$ cat config.mk
export PLATFORM = asap7
export DESIGN_NAME = sw_capture_debouncer
export DESIGN_NICKNAME = d
export VERILOG_FILES = /design/src/rtl/sw_capture_debouncer.sv
export SDC_FILE = /design/constraint.sdc
export NUM_CORES = 1
export LEC_CHECK = 0
export BUFFER_PORTS_ARGS = -buffer_cell BUFx2_ASAP7_75t_R
export CAP_MARGIN = 20
export CORE_ASPECT_RATIO = 1.5
export CORE_MARGIN = 3
export CORE_UTILIZATION = 25
export CORNER = WC
export CTS_CLUSTER_SIZE = 40
export DETAILED_ROUTE_END_ITERATION = 12
export HOLD_SLACK_MARGIN = 3.0
export MAX_ROUTING_LAYER = M5
export PLACE_DENSITY = 0.51
export SYNTH_ARGS = -nofsm -noshare
export SYNTH_HDL_FRONTEND = slang
export SYNTH_SLANG_ARGS = --single-unit
$ cat constraint.sdc
# times in ps, capacitances in fF
create_clock -name CLK100MHZ -period 1060 [get_ports CLK100MHZ]
set_input_delay 212 -clock CLK100MHZ [delete_from_list [all_inputs] [get_ports CLK100MHZ]]
set_output_delay 212 -clock CLK100MHZ [all_outputs]
set_load 2 [all_outputs]
$ cat src/rtl/sw_capture_debouncer.sv
// sw_capture_debouncer: synchronizes and debounces SW/BTN, captures SW_STABLE into DATA on a button press.
// Define SW_AUTO_CAPTURE_EN to also capture on every change of SW_STABLE.
module sw_capture_debouncer #(
  parameter int DEBOUNCE_CYCLES = 1000000
) (
  input  logic       CLK100MHZ,
  input  logic       RESET,
  input  logic [9:0] SW,
  input  logic       BTN,
  output logic [9:0] SW_STABLE,
  output logic [9:0] DATA,
  output logic       DATA_VALID,
  input  logic       DATA_READY,
  output logic       OVERRUN
);
  localparam logic [19:0] LOAD_AT = 20'(DEBOUNCE_CYCLES - 2);
  localparam logic [19:0] SAT     = 20'(DEBOUNCE_CYCLES - 1);
  typedef enum logic {IDLE, HOLD} state_t;
  state_t      state;
  logic [9:0]  sw_s1, sw_s2, sw_s3;
  logic [19:0] sw_cnt, btn_cnt;
  logic        btn_s1, btn_s2, btn_s3, btn_stable, btn_prev;
  logic        sw_diff, btn_diff, sw_load, btn_load, capture;
  assign sw_diff  = sw_s2 != sw_s3;
  assign btn_diff = btn_s2 != btn_s3;
  // Counter restarts on every change; the load fires once, when the run reaches DEBOUNCE_CYCLES samples.
  assign sw_load  = !sw_diff && sw_cnt == LOAD_AT;
  assign btn_load = !btn_diff && btn_cnt == LOAD_AT;
`ifdef SW_AUTO_CAPTURE_EN
  logic sw_evt;
  assign capture = (btn_stable & ~btn_prev) | sw_evt;
`else
  assign capture = btn_stable & ~btn_prev;
`endif
  always_ff @(posedge CLK100MHZ or posedge RESET)
    if (RESET) begin
      {sw_s3, sw_s2, sw_s1} <= '0;
      {btn_s3, btn_s2, btn_s1} <= '0;
      sw_cnt <= '0;
      btn_cnt <= '0;
      SW_STABLE <= '0;
      btn_stable <= 1'b0;
      btn_prev <= 1'b0;
`ifdef SW_AUTO_CAPTURE_EN
      sw_evt <= 1'b0;
`endif
    end else begin
      {sw_s3, sw_s2, sw_s1} <= {sw_s2, sw_s1, SW};
      {btn_s3, btn_s2, btn_s1} <= {btn_s2, btn_s1, BTN};
      sw_cnt <= sw_diff ? '0 : (sw_cnt == SAT ? sw_cnt : sw_cnt + 20'd1);
      btn_cnt <= btn_diff ? '0 : (btn_cnt == SAT ? btn_cnt : btn_cnt + 20'd1);
      if (sw_load) SW_STABLE <= sw_s2;
      if (btn_load) btn_stable <= btn_s2;
      btn_prev <= btn_stable;
`ifdef SW_AUTO_CAPTURE_EN
      sw_evt <= sw_load && sw_s2 != SW_STABLE;
`endif
    end
  always_ff @(posedge CLK100MHZ or posedge RESET)
    if (RESET) begin
      state <= IDLE;
      DATA <= '0;
      DATA_VALID <= 1'b0;
      OVERRUN <= 1'b0;
    end else if (state == IDLE) begin
      if (capture) begin
        DATA <= SW_STABLE;
        DATA_VALID <= 1'b1;
        state <= HOLD;
      end
    end else if (DATA_READY) begin
      if (capture) DATA <= SW_STABLE;
      else begin
        DATA_VALID <= 1'b0;
        state <= IDLE;
      end
    end else if (capture) OVERRUN <= 1'b1;
endmodule
# [After elaboration in Yosys (flattened, before gate mapping)]
# Cells that the tools add are included.
[totals] register_bits=98 latch_bits=0 ramBits=0 mem_bits_ro=0 in_bits=14 out_inout_bits=22 memories=0
[classes] add_sub_neg=2 n_mul=0 div=0 order_cmp=0 n_eq_ne=10 shifts=0 muxes=14 bitwise_logic=3 n_reduce_logical=7
[op_table] operator="$eq 20x20->1 const B" n=4
[op_table] operator="$mux 20" n=4
[op_table] operator="$add 20x1->20 const B" n=2
[op_table] operator="$mux 10" n=3
[op_table] operator="$ne 10x10->1" n=1
[op_table] operator="$ne 2x2->1 const B" n=4
[op_table] operator="$mux 1" n=7
[op_table] operator="$reduce_and 3->1" n=2
[op_table] operator="$logic_and 1x1->1" n=2
[op_table] operator="$logic_not 1->1" n=2
[op_table] operator="$not 1->1" n=2
[op_table] operator="$reduce_bool 2->1" n=1
[op_table] operator="$and 1x1->1" n=1
[op_table] operator="$ne 1x1->1" n=1

# [Longest topological paths before layout]
# Gate-level depths: netlist of run 1.
[depth] depth_word=5 ltp_mapped=7 ltp_nobuf=5

# [Worst setup path before layout of run 1]
# OpenSTA, ideal clock, no wires.
[synth_timing] kind="reg-to-reg" startpoint="register btn_cnt[2]" endpoint="register btn_cnt[17]" setup_time_ps=33.3 arrival_time_ps=466.9 required_ps=1026.7 path_slack_ps=559.8 stages_incl_launch_ff=7 path_cell_list="DFFASRHQNx1 OR4x2 OR4x1 BUFx6f OR5x1 XOR2x2 AND2x4"
[synth_via] elab_chain_len=3
[synth_lines] element="start, declared" line="21" source="logic [19:0] sw_cnt, btn_cnt;"
[synth_lines] element="start signal, assigned" line="51" source="btn_cnt <= btn_diff ? '0 : (btn_cnt == SAT ? btn_cnt : btn_cnt + 20'd1);"
[synth_lines] element="$add 20x1->20" line="51"
[synth_lines] element="$mux 20 (2 in a row)" line="51"
# Several ways; a longest one is shown, not always the timed one. The select of a mux whose other input is x is not followed.
# A chain may end at the register's enable or synchronous reset.

# [Worst setup path in the final report of run 1]
[layout_timing] startpoint="register btn_cnt[0]" endpoint="register btn_cnt[17]"
# The elaborated chain is that of the path after synthesis.

==> results of run 1 <==
## area by class of cell
cell class              instances  area share
multi-input cells             204       0.293
tie cells                      98      0.0572
repair buffers                 36      0.0350
clock inverters                 7      0.0148
inverters                      62      0.0368
flip-flops and latches         98       0.496
clock buffers                   9      0.0123
well taps                     142      0.0552
## critical path: stages, from the launching register on
cell         delay [ps]
DFFASRHQNx1         125
OR4x2                91
OR4x1                96
OR5x1                98
XOR2x2               61
AND2x4               27
## cell usage in the layout (no fill, tap or decap), types with 8 or more instances in the layout
cell type,n
OA21x2,24
OR4x1,10
NAND2x1,27
DFFASRHQNx1,98
OR5x1,11
BUFx2,36
OR3x1,27
AND2x2,13
BUFx4,9
AND3x1,17
TIEHIx1,98
INVx1,61
OA211x2,8
OAI21x1,13
XOR2x2,17
## layer usage
metal  vias up  track usage  routed length (microns)
M3         112       0.0515                      502
M5           0       0.0161                       47
M2        2062       0.0620                      451
M7           -            -                        0
M4          22      0.00856                       58
M1        1400            -                        -
M6           0            -                        0
## power by group
part           internal (mW)  switching, mW  leakage (nW)
combinational        0.00270        0.00559           452
clock                 0.0156         0.0313          27.4
sequential            0.0558        0.00136           201
total                 0.0741         0.0383           681
## metrics by stage
stage / util / instances / worst slack [ps] / total power, mW
3_5_place_dp: 0.295 / 640 / 535 / 0.0680
3_3_place_gp: 0.295 / 640 / 539 / 0.0679
2_1_floorplan: - / 478 / 389 / 0.0666
5_1_grt: 0.303 / 656 / 524 / 0.119
4_1_cts: 0.303 / 656 / 537 / 0.115
6_report: 0.303 / 656 / 536 / 0.113
## path summary, 6_finish.rpt
path | from | endpoint | slack, ps | cells after the start
worst max-delay path | btn_cnt[0] | btn_cnt[17] | 536 | 5
worst min-delay path | sw_s1[3] | sw_s2[3] | 59 | 1
worst max register to register | btn_cnt[0] | btn_cnt[17] | 536 | 5
worst min register to register | sw_s1[3] | sw_s2[3] | 59 | 1
max in group asynchronous | RESET | sw_cnt[16] | 679 | 3
min in group asynchronous | RESET | sw_s1[0] | 159 | 2
## cells by family after synthesis
family,synth area share
flops,0.588
compound gates,0.0995
buf+inv,0.0626
other cells,0.000693
simple gates,0.188
xor+xnor,0.0610
## flip-flops by register name, indices dropped and copies added, names as in the netlist
signal / count
state: 1
btn_s3: 1
SW_STABLE: 10
btn_s2: 1
btn_prev: 1
OVERRUN: 1
btn_s1: 1
sw_cnt: 20
DATA: 10
btn_cnt: 20
DATA_VALID: 1
btn_stable: 1
sw_s3: 10
sw_s1: 10
sw_s2: 10
## synth_stat cells (2+ instances only)
master	instances	area, sq um
AND2x2	13	1.14
OA211x2	8	0.933
AND3x1	17	1.49
OR2x2	7	0.612
NAND2x1	27	2.36
OR4x2	2	0.233
INVx1	62	2.71
OA21x2	24	2.45
OR3x1	27	2.36
XOR2x2	17	2.73
NOR3x1	2	0.321
OR4x1	10	1.02
XNOR2x2	7	1.12
BUFx2	15	1.09
OR2x4	2	0.233
OAI21x1	13	1.52
AOI211x1	3	0.525
AO21x1	3	0.262
NOR2x1	5	0.437
OR5x1	11	1.28
DFFASRHQNx1	98	37.1
==> metrics.txt, run 1 <==
# TYPE chip_impl_metric gauge
chip_impl_info{name="ys.flop_type",value="DFFASRHQNx1"} 1
chip_impl_metric{name="diodes",unit=""} 0
chip_impl_metric{name="asr_flop_ratio_synth",unit=""} 1.00
chip_impl_metric{name="first_global_vias",unit=""} 3388
chip_impl_metric{name="overflow_after_grt",unit=""} 0
chip_impl_metric{name="maxSlewViolCount",unit=""} 0
chip_impl_metric{name="drt_iter0_drc",unit=""} 96
chip_impl_info{name="run_status",value="complete, no violations"} 1
chip_impl_metric{name="final_layout_size_suffix_gt1_frac",unit=""} 0.267
chip_impl_metric{name="die-area",unit="sq um"} 483
chip_impl_metric{name="number_of_register_bits_inferred_by_synthesis",unit=""} 98
chip_impl_metric{name="syn-instance-count",unit=""} 381
chip_impl_metric{name="max_clock_freq",unit="MHz"} 1910
chip_impl_metric{name="finalInstanceArea",unit="sq um"} 75.0
chip_impl_info{name="hold_path.class",value="flop to flop"} 1
chip_impl_metric{name="antenna_violating_nets_left",unit=""} 0
chip_impl_info{name="cts.root.buffer_cell",value="BUFx4"} 1
chip_impl_metric{name="netlist_area",unit="sq um"} 63.1
chip_impl_metric{name="sequential_area_share_after_synthesis",unit=""} 0.588
chip_impl_metric{name="synthesis.area_per_instance",unit="sq um"} 0.166
chip_impl_metric{name="flow.area_growth_from_synthesis",unit="%"} 18.8
chip_impl_metric{name="finalWeightedCongestion",unit=""} 0.543
chip_impl_metric{name="horizontal_extent_of_the_die",unit="microns"} 19.0
chip_impl_metric{name="multi_input_gate_area",unit="sq um"} 22.0
chip_impl_metric{name="hold_buffers",unit=""} 0
chip_impl_metric{name="place_area",unit="sq um"} 72.9
chip_impl_metric{name="drc_errors",unit=""} 0
chip_impl_metric{name="crit_required",unit="ps"} 1134
chip_impl_metric{name="die_height",unit="microns"} 25.5
chip_impl_metric{name="start_util",unit=""} 0.255
chip_impl_metric{name="ys_warnings",unit=""} 1
chip_impl_info{name="timing.critical_path.from_type",value="flop"} 1
chip_impl_metric{name="timing.max_slew.rel_slack",unit=""} 0.214
chip_impl_metric{name="clock_latency",unit="ps"} 101
chip_impl_metric{name="dr.pass1.iters",unit=""} 4
chip_impl_metric{name="post_cts_repair_timing_setup_buffer_count",unit=""} 0
chip_impl_metric{name="grt_max_degree",unit=""} 64
chip_impl_metric{name="leakagePower",unit="nW"} 681
chip_impl_metric{name="grt_util_all_layers",unit=""} 0.0366
chip_impl_metric{name="max_cap_viol_count",unit=""} 0
chip_impl_metric{name="wl",unit="microns"} 1060
chip_impl_info{name="end_kind",value="flop"} 1
chip_impl_metric{name="holdWs",unit="ps"} 58.5
chip_impl_metric{name="report.final.hold_viol_count",unit=""} 0
chip_impl_metric{name="final.setup_skew",unit="ps"} 10.7
chip_impl_metric{name="final_period_minus_worst_setup_slack",unit="ps"} 524
chip_impl_metric{name="finalCritPeriodShare",unit=""} 0.495
chip_impl_info{name="path_class",value="flop to flop"} 1
chip_impl_metric{name="path_clk_slew",unit="ps"} 49
chip_impl_metric{name="port_buffers",unit=""} 35
chip_impl_metric{name="pwr_dens",unit="mW/mm^2"} 1510
chip_impl_metric{name="routed-via-count",unit=""} 3596
chip_impl_metric{name="timing.critical_path.arrival",unit="ps"} 598
chip_impl_metric{name="drt-vias-per-instance",unit=""} 5.48
chip_impl_metric{name="worstPathMaxFanout",unit=""} 8
chip_impl_metric{name="worst_slew_pin_slew",unit="ps"} 251
chip_impl_metric{name="ys_types",unit=""} 29
chip_impl_metric{name="filler_cell_count",unit=""} 1177
chip_impl_metric{name="cts_resized",unit=""} 0
chip_impl_metric{name="report.final.setup_viol",unit=""} 0
chip_impl_metric{name="core_area",unit="sq um"} 247
chip_impl_metric{name="ioPinCount",unit=""} 36
chip_impl_metric{name="setup_tns",unit="ps"} 0
chip_impl_metric{name="sequential_standard_cell_area",unit="sq um"} 37.1
chip_impl_metric{name="cts-root-to-sink-buffers",unit=""} 2
chip_impl_metric{name="grt_first_pass_wirelength",unit="microns"} 1750
chip_impl_metric{name="placement_rows",unit=""} 71
chip_impl_metric{name="cts.sinks",unit=""} 98
chip_impl_info{name="tritoncts",value="done"} 1
chip_impl_metric{name="average_routed_wire_per_standard_cell",unit="microns"} 1.62
chip_impl_metric{name="final_nets",unit=""} 523
chip_impl_metric{name="cts_inserted_buffers",unit=""} 9
chip_impl_metric{name="dpl.hpwl",unit="microns"} 799
chip_impl_metric{name="max-vdd-ir-drop",unit="mV"} 0.476
chip_impl_metric{name="cts-htree-levels",unit=""} 3
chip_impl_info{name="rsz0062_at_grt",value="false"} 1
Power figures use the tool's default switching activity.
==> run 2, diff against run 1 <==
- ABC_AREA: unset -> 1
- clock period: 1060 -> 490 ps (I/O delays scaled with it)
==> metrics.txt, run 2 <==
# TYPE chip_impl_metric gauge
chip_impl_info{name="run_status",value="complete, no violations"} 1
chip_impl_info{name="timing.critical_path.slowest_stage_cell",value="DFFASRHQNx1"} 1
chip_impl_info{name="cts.root.buffer_cell",value="BUFx4"} 1
chip_impl_metric{name="final_period_minus_worst_setup_slack",unit="ps"} 412
chip_impl_metric{name="cts.sinks",unit=""} 98
chip_impl_metric{name="wl",unit="microns"} 1280
chip_impl_metric{name="maxSlewViolCount",unit=""} 0
chip_impl_info{name="rsz0062_at_grt",value="false"} 1
chip_impl_info{name="synth_most_common_cell",value="DFFASRHQNx1"} 1
chip_impl_info{name="critPathTopFamily",value="simple AND/OR/NAND/NOR gates"} 1
chip_impl_metric{name="overflow_after_grt",unit=""} 0
chip_impl_metric{name="dr.pass1.iters",unit=""} 2
chip_impl_metric{name="worst_r2r_path_depth",unit=""} 8
chip_impl_metric{name="number_of_register_bits_inferred_by_synthesis",unit=""} 98
chip_impl_info{name="cp_common_cell",value="NOR2x2"} 1
chip_impl_metric{name="worst_slew_pin_slew",unit="ps"} 196
chip_impl_info{name="reg2reg_to",value="sw_cnt[15]"} 1
chip_impl_metric{name="worstPathBufferInverterCount",unit=""} 1
chip_impl_metric{name="final_layout_size_suffix_gt1_frac",unit=""} 0.220
chip_impl_metric{name="placed_cells_incl_taps",unit=""} 751
chip_impl_metric{name="report.final.setup_viol",unit=""} 0
chip_impl_metric{name="start_util",unit=""} 0.256
chip_impl_metric{name="fin_ws",unit="ps"} 77.6
chip_impl_info{name="ys.flop_type",value="DFFASRHQNx1"} 1
chip_impl_info{name="cp_cell_sequence",value="NOR2x2 -> NAND2x2 -> NOR2x2 -> INVx3 -> NOR2x2 -> AND2x2 -> NOR2x1 -> AND2x2"} 1
chip_impl_info{name="ys_top_cells_by_area",value="DFFASRHQNx1 (51%), NOR2x1 (6.2%), INVx1 (5.4%)"} 1
chip_impl_metric{name="yosysTopAreaCellShare",unit=""} 0.509
chip_impl_metric{name="grt_max_degree",unit=""} 39
chip_impl_metric{name="max_cap_viol_count",unit=""} 0
chip_impl_metric{name="timing.critical_path.arrival",unit="ps"} 487
chip_impl_metric{name="critPathMaxStageDelay",unit="ps"} 120
chip_impl_metric{name="die_height",unit="microns"} 26.9
chip_impl_metric{name="netlist_area",unit="sq um"} 73.0
chip_impl_info{name="timing.critical_path.from_type",value="flop"} 1
chip_impl_metric{name="worst-path-stages",unit=""} 8
chip_impl_metric{name="drc_errors",unit=""} 0
chip_impl_metric{name="grt_util_all_layers",unit=""} 0.0393
chip_impl_metric{name="ioPinCount",unit=""} 36
chip_impl_metric{name="sequential_area_share_after_synthesis",unit=""} 0.509
chip_impl_metric{name="finalCritPeriodShare",unit=""} 0.842
chip_impl_metric{name="asr_flop_ratio_synth",unit=""} 1.00
chip_impl_metric{name="final_nets",unit=""} 635
chip_impl_metric{name="cts_inserted_buffers",unit=""} 9
chip_impl_metric{name="die-area",unit="sq um"} 537
chip_impl_info{name="ys_top_cells_by_count",value="DFFASRHQNx1 (98), INVx1 (90), NOR2x1 (52)"} 1
chip_impl_metric{name="synthesis.area_per_instance",unit="sq um"} 0.156
chip_impl_metric{name="flow.area_growth_from_synthesis",unit="%"} 18.0
chip_impl_metric{name="pwr_dens",unit="mW/mm^2"} 2930
chip_impl_metric{name="syn-instance-count",unit=""} 469
chip_impl_metric{name="finalWeightedCongestion",unit=""} 0.534
chip_impl_metric{name="placement_rows",unit=""} 76
chip_impl_metric{name="cts-htree-levels",unit=""} 3
chip_impl_metric{name="horizontal_extent_of_the_die",unit="microns"} 20.0
chip_impl_metric{name="groute.layer.m2.usage",unit=""} 0.0624
chip_impl_info{name="crit-reg2reg-launch",value="sw_cnt[0]"} 1
chip_impl_info{name="top_usage_layer",value="M2"} 1
chip_impl_metric{name="antenna_violating_nets_left",unit=""} 0
chip_impl_metric{name="finalInstanceArea",unit="sq um"} 86.2
chip_impl_info{name="path_class",value="flop to flop"} 1
chip_impl_metric{name="ys_warnings",unit=""} 1
chip_impl_metric{name="cts_resized",unit=""} 0
chip_impl_metric{name="grt_first_pass_wirelength",unit="microns"} 2070
chip_impl_metric{name="first_global_vias",unit=""} 3999
chip_impl_metric{name="path_clk_slew",unit="ps"} 43
chip_impl_metric{name="diodes",unit=""} 0
chip_impl_metric{name="final.setup_skew",unit="ps"} 7.77
chip_impl_metric{name="crit_required",unit="ps"} 564
chip_impl_metric{name="core_area",unit="sq um"} 285
chip_impl_metric{name="port_buffers",unit=""} 35
chip_impl_metric{name="max-vdd-ir-drop",unit="mV"} 0.991
chip_impl_metric{name="place_area",unit="sq um"} 83.7
chip_impl_metric{name="max_clock_freq",unit="MHz"} 2420
chip_impl_metric{name="detailedPlace.worstSlack",unit="ps"} 85.1
chip_impl_info{name="synth_largest_area_cell",value="DFFASRHQNx1"} 1
chip_impl_metric{name="routed-via-count",unit=""} 4080
chip_impl_metric{name="clock_latency",unit="ps"} 102
chip_impl_info{name="tritoncts",value="done"} 1
chip_impl_metric{name="setup_tns",unit="ps"} 0
chip_impl_info{name="highest_count_cells_in_the_layout_ignoring_fill_and_taps",value="DFFASRHQNx1 (98), TIEHIx1 (98), INVx1 (89)"} 1
chip_impl_info{name="largest_registers",value="btn_cnt (20), sw_cnt (20)"} 1
chip_impl_metric{name="leakagePower",unit="nW"} 750
chip_impl_metric{name="dpl.hpwl",unit="microns"} 1010
chip_impl_metric{name="cts-root-to-sink-buffers",unit=""} 2
chip_impl_metric{name="timing.reg2reg.setup_slack",unit="ps"} 78
chip_impl_metric{name="drt_iter0_drc",unit=""} 79
chip_impl_metric{name="drt-vias-per-instance",unit=""} 5.24
chip_impl_metric{name="ys_types",unit=""} 30
chip_impl_metric{name="grt_use_m3",unit=""} 0.0602
chip_impl_metric{name="report.final.hold_viol_count",unit=""} 0
chip_impl_info{name="end_kind",value="flop"} 1
chip_impl_metric{name="use_m4",unit=""} 0.0142
chip_impl_metric{name="timing.max_slew.rel_slack",unit=""} 0.388
chip_impl_metric{name="fin_cells",unit=""} 778
chip_impl_metric{name="average_routed_wire_per_standard_cell",unit="microns"} 1.65
chip_impl_info{name="hold_path.class",value="primary input to async pin"} 1
chip_impl_metric{name="worstPathMaxFanout",unit=""} 6
==> run 2: changes by cell type after synthesis, moves of 16 or more <==
cell and delta:
NOR2x1 +47, INVx1 +28, OR3x1 -25, AO21x1 +24
AOI21x1 +16, NAND3x1 +16, OA21x2 -19
==> run 2: cell families after synthesis <==
group | after synthesis | share of synthesized area
flip-flops | 98 | 0.509
buffers and inverters | 102 | 0.0745
other | 1 | 0.000599
XOR/XNOR | 21 | 0.0463
AO/OA/AOI/OAI | 79 | 0.120
AND/OR/NAND/NOR | 168 | 0.249
==> run 2: worst max-delay path by stage <==
stage | endpoint | start
after floorplan | sw_cnt[15] | sw_cnt[0]
after global placement | SW_STABLE[5] | sw_s2[9]
after detailed placement | sw_cnt[15] | sw_cnt[0]
after CTS | sw_cnt[15] | sw_cnt[0]
after global routing | sw_cnt[15] | sw_cnt[0]
final | sw_cnt[15] | sw_cnt[0]
==> run 2: metal layers <==
| layer | vias to the layer above | wire length [microns] |
|---|---|---|
| M2 | 2327 | 534 |
| M6 | 0 | 0 |
| M4 | 19 | 89 |
| M3 | 84 | 624 |
| M1 | 1650 | - |
| M5 | 0 | 33 |
| M7 | - | 0 |
==> run 2: area by class of cell <==
class,instances,area (sq um)
well taps,152,4.43
tie cells,98,4.29
fillers,1369,199
multi-input cells,268,30.4
repair buffers,54,4.17
clock buffers,11,1.17
inverters,92,4.13
flip-flops and latches,98,37.1
clock inverters,5,0.467
==> run 2: where the power goes <==
| group | total (mW) | switching, mW | internal [mW] |
|---|---|---|---|
| combinational | 0.0259 | 0.0164 | 0.00903 |
| sequential | 0.124 | 0.00313 | 0.120 |
| clock | 0.102 | 0.0647 | 0.0375 |
==> run 2: what timing repair did <==
item	4_1_cts	5_1_grt
setup buffers	0	0
hold buffers	11	0
endpoints found under the hold margin	11	0
==> run 2: through the flow <==
stage / utilization / power [mW] / hold slack, ps
final: 0.303 / 0.252 / 15.0
after global routing: 0.303 / 0.263 / 4.08
after CTS: 0.303 / 0.256 / 9.67
after detailed placement: 0.294 / 0.153 / 69.0
after global placement: 0.294 / 0.153 / 68.0
after floorplan: - / 0.148 / 67.2
